## config.mk

```make
export PLATFORM = ihp-sg13g2
export DESIGN_NAME = nec_ir_receiver
export DESIGN_NICKNAME = d
export VERILOG_FILES = /design/src/rtl/ir_pkg.sv /design/src/rtl/ir_pulse_timer.sv /design/src/rtl/nec_ir_receiver.sv
export SDC_FILE = /design/constraint.sdc
export NUM_CORES = 1
export LEC_CHECK = 0
export BUFFER_PORTS_ARGS = -buffer_cell sg13g2_buf_2
export CORE_MARGIN = 22
export CORE_UTILIZATION = 45
export CTS_BUF_LIST = sg13g2_buf_8
export CTS_CLUSTER_DIAMETER = 40
export DETAILED_ROUTE_END_ITERATION = 8
export PLACE_DENSITY = 0.66
export SLEW_MARGIN = 20
export SYNTH_ARGS = -nofsm -noshare
export SYNTH_HDL_FRONTEND = slang
export SYNTH_SLANG_ARGS = --single-unit
```

## constraint.sdc

```tcl
create_clock -name clk -period 2 [get_ports clk]
set_input_delay 0.1 -clock clk [delete_from_list [all_inputs] [get_ports clk]]
set_output_delay 0.1 -clock clk [all_outputs]
set_load 0.05 [all_outputs]
```

## src/rtl/ir_pkg.sv

```systemverilog
// NEC IR receiver shared types: FSM states, pulse-width windows in microseconds,
// and a window-compare helper.
package ir_pkg;

  localparam int COUNT_W = 14;

  typedef logic [COUNT_W-1:0] us_t;

  typedef enum logic [2:0] {
    S_IDLE,
    S_LEAD_MARK,
    S_LEAD_SPACE,
    S_BIT_MARK,
    S_BIT_SPACE,
    S_STOP_MARK,
    S_REP_MARK
  } ir_state_e;

  localparam us_t TIMEOUT_US    = 14'd12000;
  localparam us_t LEAD_MARK_MIN = 14'd8000;
  localparam us_t LEAD_MARK_MAX = 14'd10000;
  localparam us_t DATA_SPC_MIN  = 14'd4000;
  localparam us_t DATA_SPC_MAX  = 14'd5000;
  localparam us_t REP_SPC_MIN   = 14'd2000;
  localparam us_t REP_SPC_MAX   = 14'd2500;
  localparam us_t BIT_MARK_MIN  = 14'd400;
  localparam us_t BIT_MARK_MAX  = 14'd750;
  localparam us_t ZERO_SPC_MIN  = 14'd400;
  localparam us_t ZERO_SPC_MAX  = 14'd750;
  localparam us_t ONE_SPC_MIN   = 14'd1400;
  localparam us_t ONE_SPC_MAX   = 14'd1900;

  function automatic logic in_win(
    input us_t w,
    input us_t lo,
    input us_t hi
  );
    return (w >= lo) && (w <= hi);
  endfunction

endpackage

```

## src/rtl/ir_pulse_timer.sv

```systemverilog
// Free-running microsecond prescaler feeding a saturating interval counter
// that restarts from zero on every line edge.
import ir_pkg::*;

module ir_pulse_timer #(
  parameter int CLKS_PER_TICK = 50
) (
  input  logic clk,
  input  logic reset_n,
  input  logic clr_i,
  output us_t  count_o
);

  localparam int PW = (CLKS_PER_TICK > 1) ? $clog2(CLKS_PER_TICK) : 1;
  localparam logic [PW-1:0] PMAX = PW'(CLKS_PER_TICK - 1);

  logic [PW-1:0] pre_q, pre_d;
  us_t           cnt_q, cnt_d;
  logic          tick;

  assign tick = (pre_q == PMAX);

  always_comb begin
    pre_d = tick ? '0 : pre_q + 1'b1;
    cnt_d = cnt_q;
    if (clr_i)
      cnt_d = '0;
    else if (tick && (cnt_q != '1))
      cnt_d = cnt_q + 1'b1;
  end

  always_ff @(posedge clk or negedge reset_n) begin
    if (!reset_n) begin
      pre_q <= '0;
      cnt_q <= '0;
    end else begin
      pre_q <= pre_d;
      cnt_q <= cnt_d;
    end
  end

  assign count_o = cnt_q;

endmodule

```

## src/rtl/nec_ir_receiver.sv

```systemverilog
// NEC IR frame receiver: synchronizes the demodulated line, times marks and
// spaces, and emits address/command with valid, repeat and error strobes.
import ir_pkg::*;

module nec_ir_receiver #(
  parameter int CLKS_PER_TICK = 50
) (
  input  logic       clk,
  input  logic       reset_n,
  input  logic       ir_in,
  output logic [7:0] address,
  output logic [7:0] command,
  output logic       valid,
  output logic       repeat_evt,
  output logic       error
);

  logic       sync1_q, sync2_q, sync3_q;
  logic       fall, rise;
  us_t        width;

  ir_state_e  state_q, state_d;
  logic [4:0] bit_q, bit_d;
  logic [31:0] shift_q, shift_d;
  logic       have_q, have_d;
  logic [7:0] addr_q, addr_d;
  logic [7:0] cmd_q, cmd_d;
  logic       valid_q, valid_d;
  logic       rep_q, rep_d;
  logic       err_q, err_d;

  logic timeout, lead_ok, dspc_ok, rspc_ok;
  logic mark_ok, zero_ok, one_ok, chk_ok;

  assign fall = sync3_q & ~sync2_q;
  assign rise = ~sync3_q & sync2_q;

  ir_pulse_timer #(
    .CLKS_PER_TICK (CLKS_PER_TICK)
  ) u_timer (
    .clk     (clk),
    .reset_n (reset_n),
    .clr_i   (fall | rise),
    .count_o (width)
  );

  assign timeout = (state_q != S_IDLE) && (width >= TIMEOUT_US);
  assign lead_ok = in_win(width, LEAD_MARK_MIN, LEAD_MARK_MAX);
  assign dspc_ok = in_win(width, DATA_SPC_MIN, DATA_SPC_MAX);
  assign rspc_ok = in_win(width, REP_SPC_MIN, REP_SPC_MAX);
  assign mark_ok = in_win(width, BIT_MARK_MIN, BIT_MARK_MAX);
  assign zero_ok = in_win(width, ZERO_SPC_MIN, ZERO_SPC_MAX);
  assign one_ok  = in_win(width, ONE_SPC_MIN, ONE_SPC_MAX);
  // Byte1 (inverted address) is left unchecked so extended NEC passes.
  assign chk_ok  = (shift_q[23:16] ^ shift_q[31:24]) == 8'hFF;

  always_ff @(posedge clk or negedge reset_n) begin
    if (!reset_n) begin
      sync1_q <= 1'b1;
      sync2_q <= 1'b1;
      sync3_q <= 1'b1;
      state_q <= S_IDLE;
      bit_q   <= '0;
      shift_q <= '0;
      have_q  <= 1'b0;
      addr_q  <= '0;
      cmd_q   <= '0;
      valid_q <= 1'b0;
      rep_q   <= 1'b0;
      err_q   <= 1'b0;
    end else begin
      sync1_q <= ir_in;
      sync2_q <= sync1_q;
      sync3_q <= sync2_q;
      state_q <= state_d;
      bit_q   <= bit_d;
      shift_q <= shift_d;
      have_q  <= have_d;
      addr_q  <= addr_d;
      cmd_q   <= cmd_d;
      valid_q <= valid_d;
      rep_q   <= rep_d;
      err_q   <= err_d;
    end
  end

  always_comb begin
    state_d = state_q;
    bit_d   = bit_q;
    shift_d = shift_q;
    have_d  = have_q;
    if (timeout) begin
      state_d = S_IDLE;
    end else begin
      unique case (state_q)
        S_IDLE:
          if (fall) state_d = S_LEAD_MARK;
        S_LEAD_MARK:
          if (rise) state_d = lead_ok ? S_LEAD_SPACE : S_IDLE;
        S_LEAD_SPACE:
          if (fall) begin
            if (dspc_ok) begin
              state_d = S_BIT_MARK;
              bit_d   = '0;
            end else if (rspc_ok) begin
              state_d = S_REP_MARK;
            end else begin
              state_d = S_IDLE;
            end
          end
        S_BIT_MARK:
          if (rise) state_d = mark_ok ? S_BIT_SPACE : S_IDLE;
        S_BIT_SPACE:
          if (fall) begin
            if (zero_ok || one_ok) begin
              shift_d = {one_ok, shift_q[31:1]};
              bit_d   = bit_q + 5'd1;
              state_d = (bit_q == 5'd31) ? S_STOP_MARK : S_BIT_MARK;
            end else begin
              state_d = S_IDLE;
            end
          end
        S_STOP_MARK:
          if (rise) begin
            state_d = S_IDLE;
            if (mark_ok && chk_ok) have_d = 1'b1;
          end
        S_REP_MARK:
          if (rise) state_d = S_IDLE;
        default:
          state_d = S_IDLE;
      endcase
    end
  end

  always_comb begin
    valid_d = 1'b0;
    rep_d   = 1'b0;
    err_d   = 1'b0;
    addr_d  = addr_q;
    cmd_d   = cmd_q;
    if (timeout) begin
      err_d = 1'b1;
    end else begin
      unique case (state_q)
        S_LEAD_MARK:
          err_d = rise & ~lead_ok;
        S_LEAD_SPACE:
          err_d = fall & ~(dspc_ok | rspc_ok);
        S_BIT_MARK:
          err_d = rise & ~mark_ok;
        S_BIT_SPACE:
          err_d = fall & ~(zero_ok | one_ok);
        S_STOP_MARK:
          if (rise) begin
            if (mark_ok && chk_ok) begin
              valid_d = 1'b1;
              addr_d  = shift_q[7:0];
              cmd_d   = shift_q[23:16];
            end else begin
              err_d = 1'b1;
            end
          end
        S_REP_MARK: begin
          rep_d = rise & mark_ok & have_q;
          err_d = rise & ~mark_ok;
        end
        default: ;
      endcase
    end
  end

  assign address    = addr_q;
  assign command    = cmd_q;
  assign valid      = valid_q;
  assign repeat_evt = rep_q;
  assign error      = err_q;

endmodule

```

==> results.cfg, run 1 <==
[outcome]
run_status = complete, but fails checks
violations_in_the_final_reports = fanout limit

[critical_path]
crit_chain = buf_1 > nand4_1 > nand2_1 > a221oi_1 > o21ai_1 > or2_1 > buf_1 > mux2_1
arrival_time_of_data_at_the_critical_path_endpoint_ns = 1.88
crit_family = simple AND/OR/NAND/NOR gates
worstSetupStartpointType = register
crit_buf_inv = 2
cell_with_the_biggest_individual_delay_on_the_critical_path = sg13g2_dfrbpq_1
endpoint_kind = register
setup.worst_path.class = reg2reg
cp_slowest_stage_delay_ns = 0.24
critPathMostFrequentCell = sg13g2_buf_1
crit_required_ns = 2.10
crit_fanout = 8

[layout]
antenna_cells_inserted = 0
fillers = 889
finish.utilization_pct = 50.4
stdcell_count = 440
drive_gt1_share_pct = 11.4
fin_area_um2 = 8080
design.final.nets = 432
layout-area-overhead-vs-synth_pct = 7.87

[drt]
final_antenna_net_count = 0
via_count = 2869
drtPass1Iterations = 4
drt_iter0_drc = 154
wire_per_inst_um = 24.8
number_of_remaining_drc_errors = 0
viasPerCell = 6.52
finalWirelength_um = 10900

[min_path]
min_path_type = in2async

[sta]
timing.final.max_slew_violations = 0
finalCritPeriodShare_pct = 88.7
worst_slew_margin_rel_pct = 84.0
setup_repair_after_global_routing_missed_its_margin = false
setup_violations = 0
min_period_ns = 1.77
fmax_ghz = 0.564
timing.setup.tns_ns = 0
clock_skew_ns = 0.00746
pins_over_their_fanout_limit = 1
hold_viol_final = 0
worst_pin_slew_ns = 0.401

[floorplanning]
initial_utilization_pct = 46.7
design.die.area_um2 = 29900
die_w_um = 173
die_y_um = 173
placement_rows = 33
design.portCount = 22
core_area_um2 = 16000
tapcell.inserted = 0

[cts]
numClockSinks = 83
worst_setup_hold_path_clk_slew_ns = 0.03
clock_latency_ns = 0.23
holdBufCountCts = 1
cts_tree = built
cts-buffers-inserted = 17
cts.root.buffer_cell = sg13g2_buf_8
htree_num_levels = 4
cts_resized = 0
postCtsSetupRepairBufs = 0
cts.path.max_buffers = 2

[logic_synthesis]
netlist_instances = 375
synth_fp_nets = 378
yosys.area.top_type = sg13g2_dfrbpq_1
fraction_of_the_yosys_area_taken_by_sequential_cells_pct = 54.3
synth.most_common_cell = sg13g2_dfrbpq_1
ys_top_cells_by_count = sg13g2_dfrbpq_1 (83), sg13g2_mux2_1 (46), sg13g2_nor2_1 (29)
synth.distinct_cells = 34
ys_warn_count = 1
synth_area_per_cell_um2 = 20.0
syn-cell-area_um2 = 7490
ys.flop_type = sg13g2_dfrbpq_1
synthTopCellsByArea = sg13g2_dfrbpq_1 (54%), sg13g2_mux2_1 (11%), sg13g2_xor2_1 (3.1%), sg13g2_nor2_1 (2.8%), sg13g2_nand4_1 (2.0%)
synth_top_cell_area_share_pct = 54.3
ys_ff_latch = 83

[flow_run]
drv.max_cap_violation_count = 0

[global_route]
globalRouteOverflowTotal = 0
antenna_violations_before_repair = 0
number_of_global_route_vias_before_repair = 3068
global_route_wire_length_before_repair_um = 18300
grt_start_max_net_pins = 17
grtUsageTotal_pct = 5.12

[placement]
dp.cells = 409
globalplace.congestion = 0.482
io_buf_count = 21
dp.final_hpwl_um = 7970
dpl_cell_area_um2 = 7590

[power]
power.ir.vdd_worst_uv = 3260
leakage_power_nw = 542
post-layout-total-power_mw = 3.64
power-per-cell-area_nw_per_um2 = 450
==> routing by layer <==
metal	routed length [um]	global-route usage [%]	up-vias
Metal5	17	0	-
Metal4	208	0	4
Metal3	4970	8.53	51
Metal2	5700	12.4	1296
Metal1	-	-	1518
==> kinds of logic (layout without fill, tap and decap cells) <==
| family | count (synthesis) | count (layout) | share of synthesized area [%] |
|---|---|---|---|
| XOR/XNOR | 22 | 22 | 4.26 |
| AO/OA/AOI/OAI | 47 | 47 | 6.78 |
| flip-flops | 83 | 83 | 54.3 |
| multiplexers | 48 | 48 | 11.7 |
| AND/OR/NAND/NOR | 140 | 140 | 17.5 |
| buffers and inverters | 35 | 100 | 5.55 |
==> final timing paths <==
kind | from | endpoint | slack [ns] | depth (start not counted)
worst max register to register | u_timer.count_o[7] | shift_q[12] | 0.23 | 8
worst max-delay path | u_timer.count_o[7] | shift_q[12] | 0.23 | 8
min in group clk | sync1_q | sync2_q | 0.19 | 0
worst min register to register | sync1_q | sync2_q | 0.19 | 0
worst min-delay path | reset_n | state_q[1] | 0.12 | 1
max in group asynchronous | reset_n | repeat_evt | 1.35 | 3
==> placed cells by master (no fill, tap or decap), drive strengths merged, types with 11 or more instances in the layout <==
master and count:
o21ai 13, and2 12, or2 14, nand4 14, xor2 16, dfrbpq 83, nand2 14, inv 28
a21oi 11, mux2 48, nor2 29, buf 71, nor3 13, nand3 14
==> power breakdown <==
| part | switching [mW] | total (mW) | internal (mW) |
|---|---|---|---|
| Clock | 0.450 | 1.09 | 0.638 |
| Sequential | 0.0274 | 2.32 | 2.29 |
| Combinational | 0.156 | 0.230 | 0.0744 |
| Total | 0.633 | 3.64 | 3.01 |
==> worst reg2reg max path, delay by kind of cell (launching register included) <==
| family | cells | stage delay, ns |
|---|---|---|
| AO/OA/AOI/OAI | 2 | 0.32 |
| buffers and inverters | 2 | 0.39 |
| flip-flops | 1 | 0.24 |
| multiplexers | 1 | 0.21 |
| AND/OR/NAND/NOR | 3 | 0.49 |
==> stage by stage <==
step	hold slack, ns	worst slack [ns]
floorplan	0.151	0.543
global placement	0.184	0.287
detailed placement	0.186	0.230
CTS	0.131	0.214
global route	0.143	0.0588
finish	0.123	0.226
==> area by class of cell <==
class                      count  area (um^2)  share of cell area, %
timing repair buffer          55          452                   5.59
multi-input combinational    257         3010                   37.2
clock buffer                  17          401                   4.96
inverter                      15         81.6                   1.01
sequential                    83         4070                   50.3
clock inverter                13         70.8                  0.876
==> state kept, by name, indices dropped and copies added (netlist names), 3 cells and up <==
name and cells:
state_q 3, address 8, bit_q 5, u_timer.count_o 14, command 8, u_timer.pre_q 6
shift_q 32
Note: power is estimated with default switching activity, not from simulation.
==> run 2, diff against run 1 <==
Settings changed: PLACE_DENSITY 0.66 to 0.68.
Clock period 2 ns to 1.49 ns, I/O delays scaled along.
==> run 2 against run 1 <==
Compared with the run above:
- the run still ends with fanout limit unresolved
- largest power group unchanged
- worst hold slack worse by 0.038 ns
- critical path depth is the same
- utilization increased by 2.1 points
==> results.cfg, run 2 (synthesis results as in run 1) <==
[outcome]
run_status = complete, but fails checks
violations_in_the_final_reports = fanout limit

[global_route]
grt_start_max_net_pins = 17
global_route_wire_length_before_repair_um = 18900
antenna_violations_before_repair = 0
number_of_global_route_vias_before_repair = 3056
globalRouteOverflowTotal = 0
grtUsageTotal_pct = 5.30

[layout]
fillers = 856
design.final.nets = 466
layout-area-overhead-vs-synth_pct = 12.3
layout_commonest_cell = sg13g2_dfrbpq_1
multi_input_area_um2 = 3020
top_register = shift_q
antenna_cells_inserted = 0
top_library_cells_by_usage_in_the_layout_fill_and_taps_aside = sg13g2_dfrbpq_1 (75), sg13g2_buf_1 (56), sg13g2_mux2_1 (46), sg13g2_inv_1 (28), sg13g2_nor2_1 (28)
stdcell_count = 474
number_of_flip_flops_in_the_largest_register = 32
drive_gt1_share_pct = 14.3
regArea_um2 = 4080

[cts]
clock_latency_ns = 0.23
cts.root.buffer_cell = sg13g2_buf_8
htree_num_levels = 4
cts-buffers-inserted = 17
numClockSinks = 83
cts.path.max_buffers = 2
worst_setup_hold_path_clk_slew_ns = 0.03
cts_tree = built

[power]
power-per-cell-area_nw_per_um2 = 580
clkPwrFrac_pct = 29.4
p_switching_mw = 0.830
intPower_mw = 4.05
switching_share_pct = 17.0
leakage_power_nw = 528
seqPwrFrac_pct = 64.0
power.ir.vdd_worst_uv = 8800
pwr-share-comb_pct = 6.5

[drt]
wl_metal3_um = 4900
final_antenna_net_count = 0
drtPass1Iterations = 5
routed_length_on_metal4_um = 527
finalWirelength_um = 11400
viasPerCell = 6.36
number_of_remaining_drc_errors = 0
wl_metal2_um = 5990
drt_iter0_drc = 116
via_count = 3017
wire_per_inst_um = 24.1

[critical_path]
r2r_end = shift_q[12]
arrival_time_of_data_at_the_critical_path_endpoint_ns = 1.52
crit_required_ns = 1.60
cell_with_the_biggest_individual_delay_on_the_critical_path = sg13g2_dfrbpq_2
cp_slowest_stage_delay_ns = 0.21
ff2ff_setup_slack_ns = 0.08
crit_fanout = 7
rr_worst_depth = 8
endpoint_kind = register
crit_chain = and2_2 > nand3_1 > a221oi_1 > o21ai_1 > or2_1 > buf_8 > buf_1 > mux2_1
setup.worst_path.class = reg2reg
worstReg2RegStart = u_timer.count_o[5]
worstSetupStartpointType = register

[min_path]
min_path_type = in2async

[placement]
dp.final_hpwl_um = 8510
io_buf_count = 21
globalplace.congestion = 0.493
dp.cells = 434

[floorplanning]
design.die.area_um2 = 29900
placement_rows = 33
die_w_um = 173
tapcell.inserted = 0
die_y_um = 173
design.portCount = 22
core_area_um2 = 16000
initial_utilization_pct = 46.7

[sta]
timing.setup.tns_ns = 0
worst_pin_slew_ns = 0.273
min_period_ns = 1.41
hold_viol_final = 0
timing.final.max_slew_violations = 0
setup_violations = 0
worst_slew_margin_rel_pct = 89.1
setup_repair_after_global_routing_missed_its_margin = true
clock_skew_ns = 0.00697
finalCritPeriodShare_pct = 94.9
pins_over_their_fanout_limit = 1
fmax_ghz = 0.707

[flow_run]
drv.max_cap_violation_count = 0
-- run 2: cell types whose count changed in the layout (fill, tap and decap cells not counted), moves of 2 or more --
cell and delta:
sg13g2_dfrbpq_2 +8, sg13g2_buf_4 +3, sg13g2_dfrbpq_1 -8, sg13g2_buf_1 +26, sg13g2_buf_2 +3, sg13g2_buf_8 +2
-- run 2: how the worst max path moves through the flow --
stage	startpoint	end	slack, ns	cells past startpoint
after CTS	u_timer.count_o[6]	shift_q[2]	0.01	7
after global placement	u_timer.count_o[6]	command[6]	0.03	8
final	u_timer.count_o[5]	shift_q[12]	0.08	8
after global routing	u_timer.count_o[5]	shift_q[12]	-0.02	8
after detailed placement	u_timer.count_o[6]	command[3]	-0.02	8
after floorplan	u_timer.count_o[0]	shift_q[22]	0.03	10
-- run 2: worst max-delay path: cells and delay by family (launching register included) --
kind | cells | cell delay (ns)
simple gates | 3 | 0.38
compound gates | 2 | 0.36
flops | 1 | 0.21
buf+inv | 2 | 0.19
mux | 1 | 0.14
-- run 2: area by class of cell --
cell class	count	area share, %
Sequential cell	83	48.5
Multi-Input combinational cell	257	35.9
Timing Repair Buffer	89	9.02
Clock buffer	17	4.77
Inverter	15	0.971
Clock inverter	13	0.841
-- run 2: through the flow --
| stage | setup WS (ns) | util, % | instance area [um^2] | hold WS, ns | total power [mW] |
|---|---|---|---|---|---|
| 2_1_floorplan | 0.0332 | - | 7490 | 0.125 | 3.34 |
| 3_3_place_gp | 0.0283 | 48.7 | 7820 | 0.183 | 3.46 |
| 3_5_place_dp | -0.0221 | 48.7 | 7820 | 0.184 | 3.46 |
| 4_1_cts | 0.0106 | 51.8 | 8310 | 0.0788 | 4.90 |
| 5_1_grt | -0.0227 | 52.4 | 8410 | 0.0710 | 5.05 |
| 6_report | 0.0756 | 52.4 | 8410 | 0.0853 | 4.88 |
-- run 2: power by group through the flow --
stage / sequential (mW) / combinational (mW) / clock, mW
finish: 3.12 / 0.319 / 1.44
global route: 3.13 / 0.351 / 1.57
CTS: 3.12 / 0.313 / 1.47
detailed placement: 3.15 / 0.310 / 0
global placement: 3.15 / 0.310 / 0
floorplan: 3.16 / 0.177 / 0
-- run 2: repair_timing --
action	CTS	global route
hold buffers	1	0
pin swaps	1	9
hold endpoints to repair	1	0
setup endpoints to repair	13	56
setup buffers	0	9
resized for setup	1	15
-- run 2: layer usage --
metal / global-route usage, % / share of wire, % / vias to the layer above
Metal3: 8.55 / 43 / 103
Metal4: 0 / 4.6 / 0
Metal1: - / - / 1578
Metal2: 13.2 / 52 / 1336
Metal5: 0 / 0 / -
==> run 3, diff against run 2 <==
Settings changed: PLACE_DENSITY 0.68 to 0.66.
Clock period 1.49 ns to 1.7 ns, I/O delays scaled along.
==> run 3 against run 2 <==
Compared with the run above:
- sequential power fell by 12%
- largest cell class unchanged
- non-clock buffer count down 27
- fmax decreased by 9.7%
- critical endpoint is now shift_q[11]
- die area stayed put
- final cell count decreased by 5.7%
- largest power group unchanged
- clock skew fell by 0.0012 ns
- the run still ends with fanout limit unresolved
==> results.cfg, run 3 (synthesis results as in run 1) <==
[floorplanning]
die_w_um = 173
tapcell.inserted = 0
design.die.area_um2 = 29900
initial_utilization_pct = 46.7
placement_rows = 33
die_y_um = 173
core_area_um2 = 16000
design.portCount = 22

[critical_path]
setup.worst_path.class = reg2reg
endpoint_kind = register
critPathMostFrequentCell = sg13g2_buf_2
cell_with_the_biggest_individual_delay_on_the_critical_path = sg13g2_and4_1
worstSetupStartpointType = register
crit_buf_inv = 2
crit_chain = and4_1 > or3_1 > a221oi_1 > buf_2 > o21ai_1 > or2_2 > buf_2 > mux2_1
ff2ff_setup_slack_ns = 0.13
arrival_time_of_data_at_the_critical_path_endpoint_ns = 1.67
cp_slowest_stage_delay_ns = 0.27
crit_fanout = 8
crit_family = simple AND/OR/NAND/NOR gates
crit_required_ns = 1.81

[sta]
setup_repair_after_global_routing_missed_its_margin = false
setup_violations = 0
worst_pin_slew_ns = 0.385
post-route-worst-setup-slack_ns = 0.134
timing.setup.tns_ns = 0
clock_skew_ns = 0.00579
fmax_ghz = 0.639
hold_viol_final = 0
min_period_ns = 1.57
worst_slew_margin_rel_pct = 84.7
finalCritPeriodShare_pct = 92.1
timing.final.max_slew_violations = 0
pins_over_their_fanout_limit = 1

[layout]
layout-area-overhead-vs-synth_pct = 8.82
top_register = shift_q
design.final.nets = 439
number_of_flip_flops_in_the_largest_register = 32
top_library_cells_by_usage_in_the_layout_fill_and_taps_aside = sg13g2_dfrbpq_1 (83), sg13g2_mux2_1 (46), sg13g2_buf_1 (33), sg13g2_nor2_1 (29), sg13g2_inv_1 (28)
fillers = 879
drive_gt1_share_pct = 12.3
fin_area_um2 = 8150
antenna_cells_inserted = 0
layout_commonest_cell = sg13g2_dfrbpq_1

[placement]
detailedPlace.worstSlack_ns = 0.129
io_buf_count = 21
globalplace.congestion = 0.491
dpl_cell_area_um2 = 7650
dp.final_hpwl_um = 8220

[flow_run]
drv.max_cap_violation_count = 0

[drt]
drt_iter0_drc = 139
drtPass1Iterations = 4
viasPerCell = 6.46
final_antenna_net_count = 0
number_of_remaining_drc_errors = 0
finalWirelength_um = 11200
wire_per_inst_um = 25.0
via_count = 2888

[cts]
cts.root.buffer_cell = sg13g2_buf_8
cts-buffers-inserted = 17
cts.path.max_buffers = 2
clock_latency_ns = 0.23
worst_setup_hold_path_clk_slew_ns = 0.03
cts_tree = built
numClockSinks = 83
htree_num_levels = 4

[global_route]
antenna_violations_before_repair = 0
global_route_wire_length_before_repair_um = 18500
globalRoutemetal3Util_pct = 8.58
grt_use_metal2_pct = 13.0
grt_start_max_net_pins = 17
gr_peak_layer = Metal2
grtUsageTotal_pct = 5.27
globalRouteOverflowTotal = 0
number_of_global_route_vias_before_repair = 3071
globalRoutemetal4Util_pct = 0.0598

[min_path]
min_path_type = in2async

[power]
power-per-cell-area_nw_per_um2 = 524
power.ir.vdd_worst_uv = 19600
leakage_power_nw = 540

[outcome]
run_status = complete, but fails checks
violations_in_the_final_reports = fanout limit
run 3: final timing paths:
| check | startpoint | end | depth (start not counted) |
|---|---|---|---|
| max | u_timer.count_o[0] | shift_q[11] | 8 |
| max in group asynchronous | reset_n | shift_q[28] | 3 |
| max reg2reg | u_timer.count_o[0] | shift_q[11] | 8 |
| min reg2reg | sync1_q | sync2_q | 0 |
| min | reset_n | u_timer.pre_q[1] | 1 |
| min in group clk | sync1_q | sync2_q | 0 |
run 3: final cells by class:
type	instances	area (um^2)	share of cell area (%)
multi-input combinational	257	3010	36.9
clock inverter	13	70.8	0.868
sequential	83	4070	49.9
timing repair buffer	62	521	6.39
inverter	15	81.6	1.00
clock buffer	17	401	4.92
run 3: per-layer routing:
metal / share of wire [%] / up-vias / wire (um)
Metal1: - / 1520 / -
Metal2: 52 / 1325 / 5790
Metal3: 45 / 43 / 5070
Metal4: 2.7 / 0 / 296
Metal5: 0 / - / 0
run 3: power by group:
part | internal, mW | total [mW] | switching, mW
combinational | 0.0877 | 0.267 | 0.180
clock | 0.750 | 1.26 | 0.513
sequential | 2.70 | 2.74 | 0.0375
run 3: what timing repair did:
item | 4_1_cts | 5_1_grt
gates resized for setup | 0 | 2
hold buffers | 1 | 0
setup buffers | 0 | 1
setup endpoints to repair | 0 | 14
endpoints found under the hold margin | 1 | 0
run 3: per-stage QoR:
step           cells  utilization, %  power, mW  hold WS, ns
4_1_cts          446            50.7       4.30       0.0921
3_5_place_dp     415            47.7       3.02        0.188
3_3_place_gp     415            47.7       3.02        0.187
5_1_grt          447            50.8       4.41       0.0924
6_report         447            50.8       4.27        0.102
2_1_floorplan    375               -       2.93        0.136
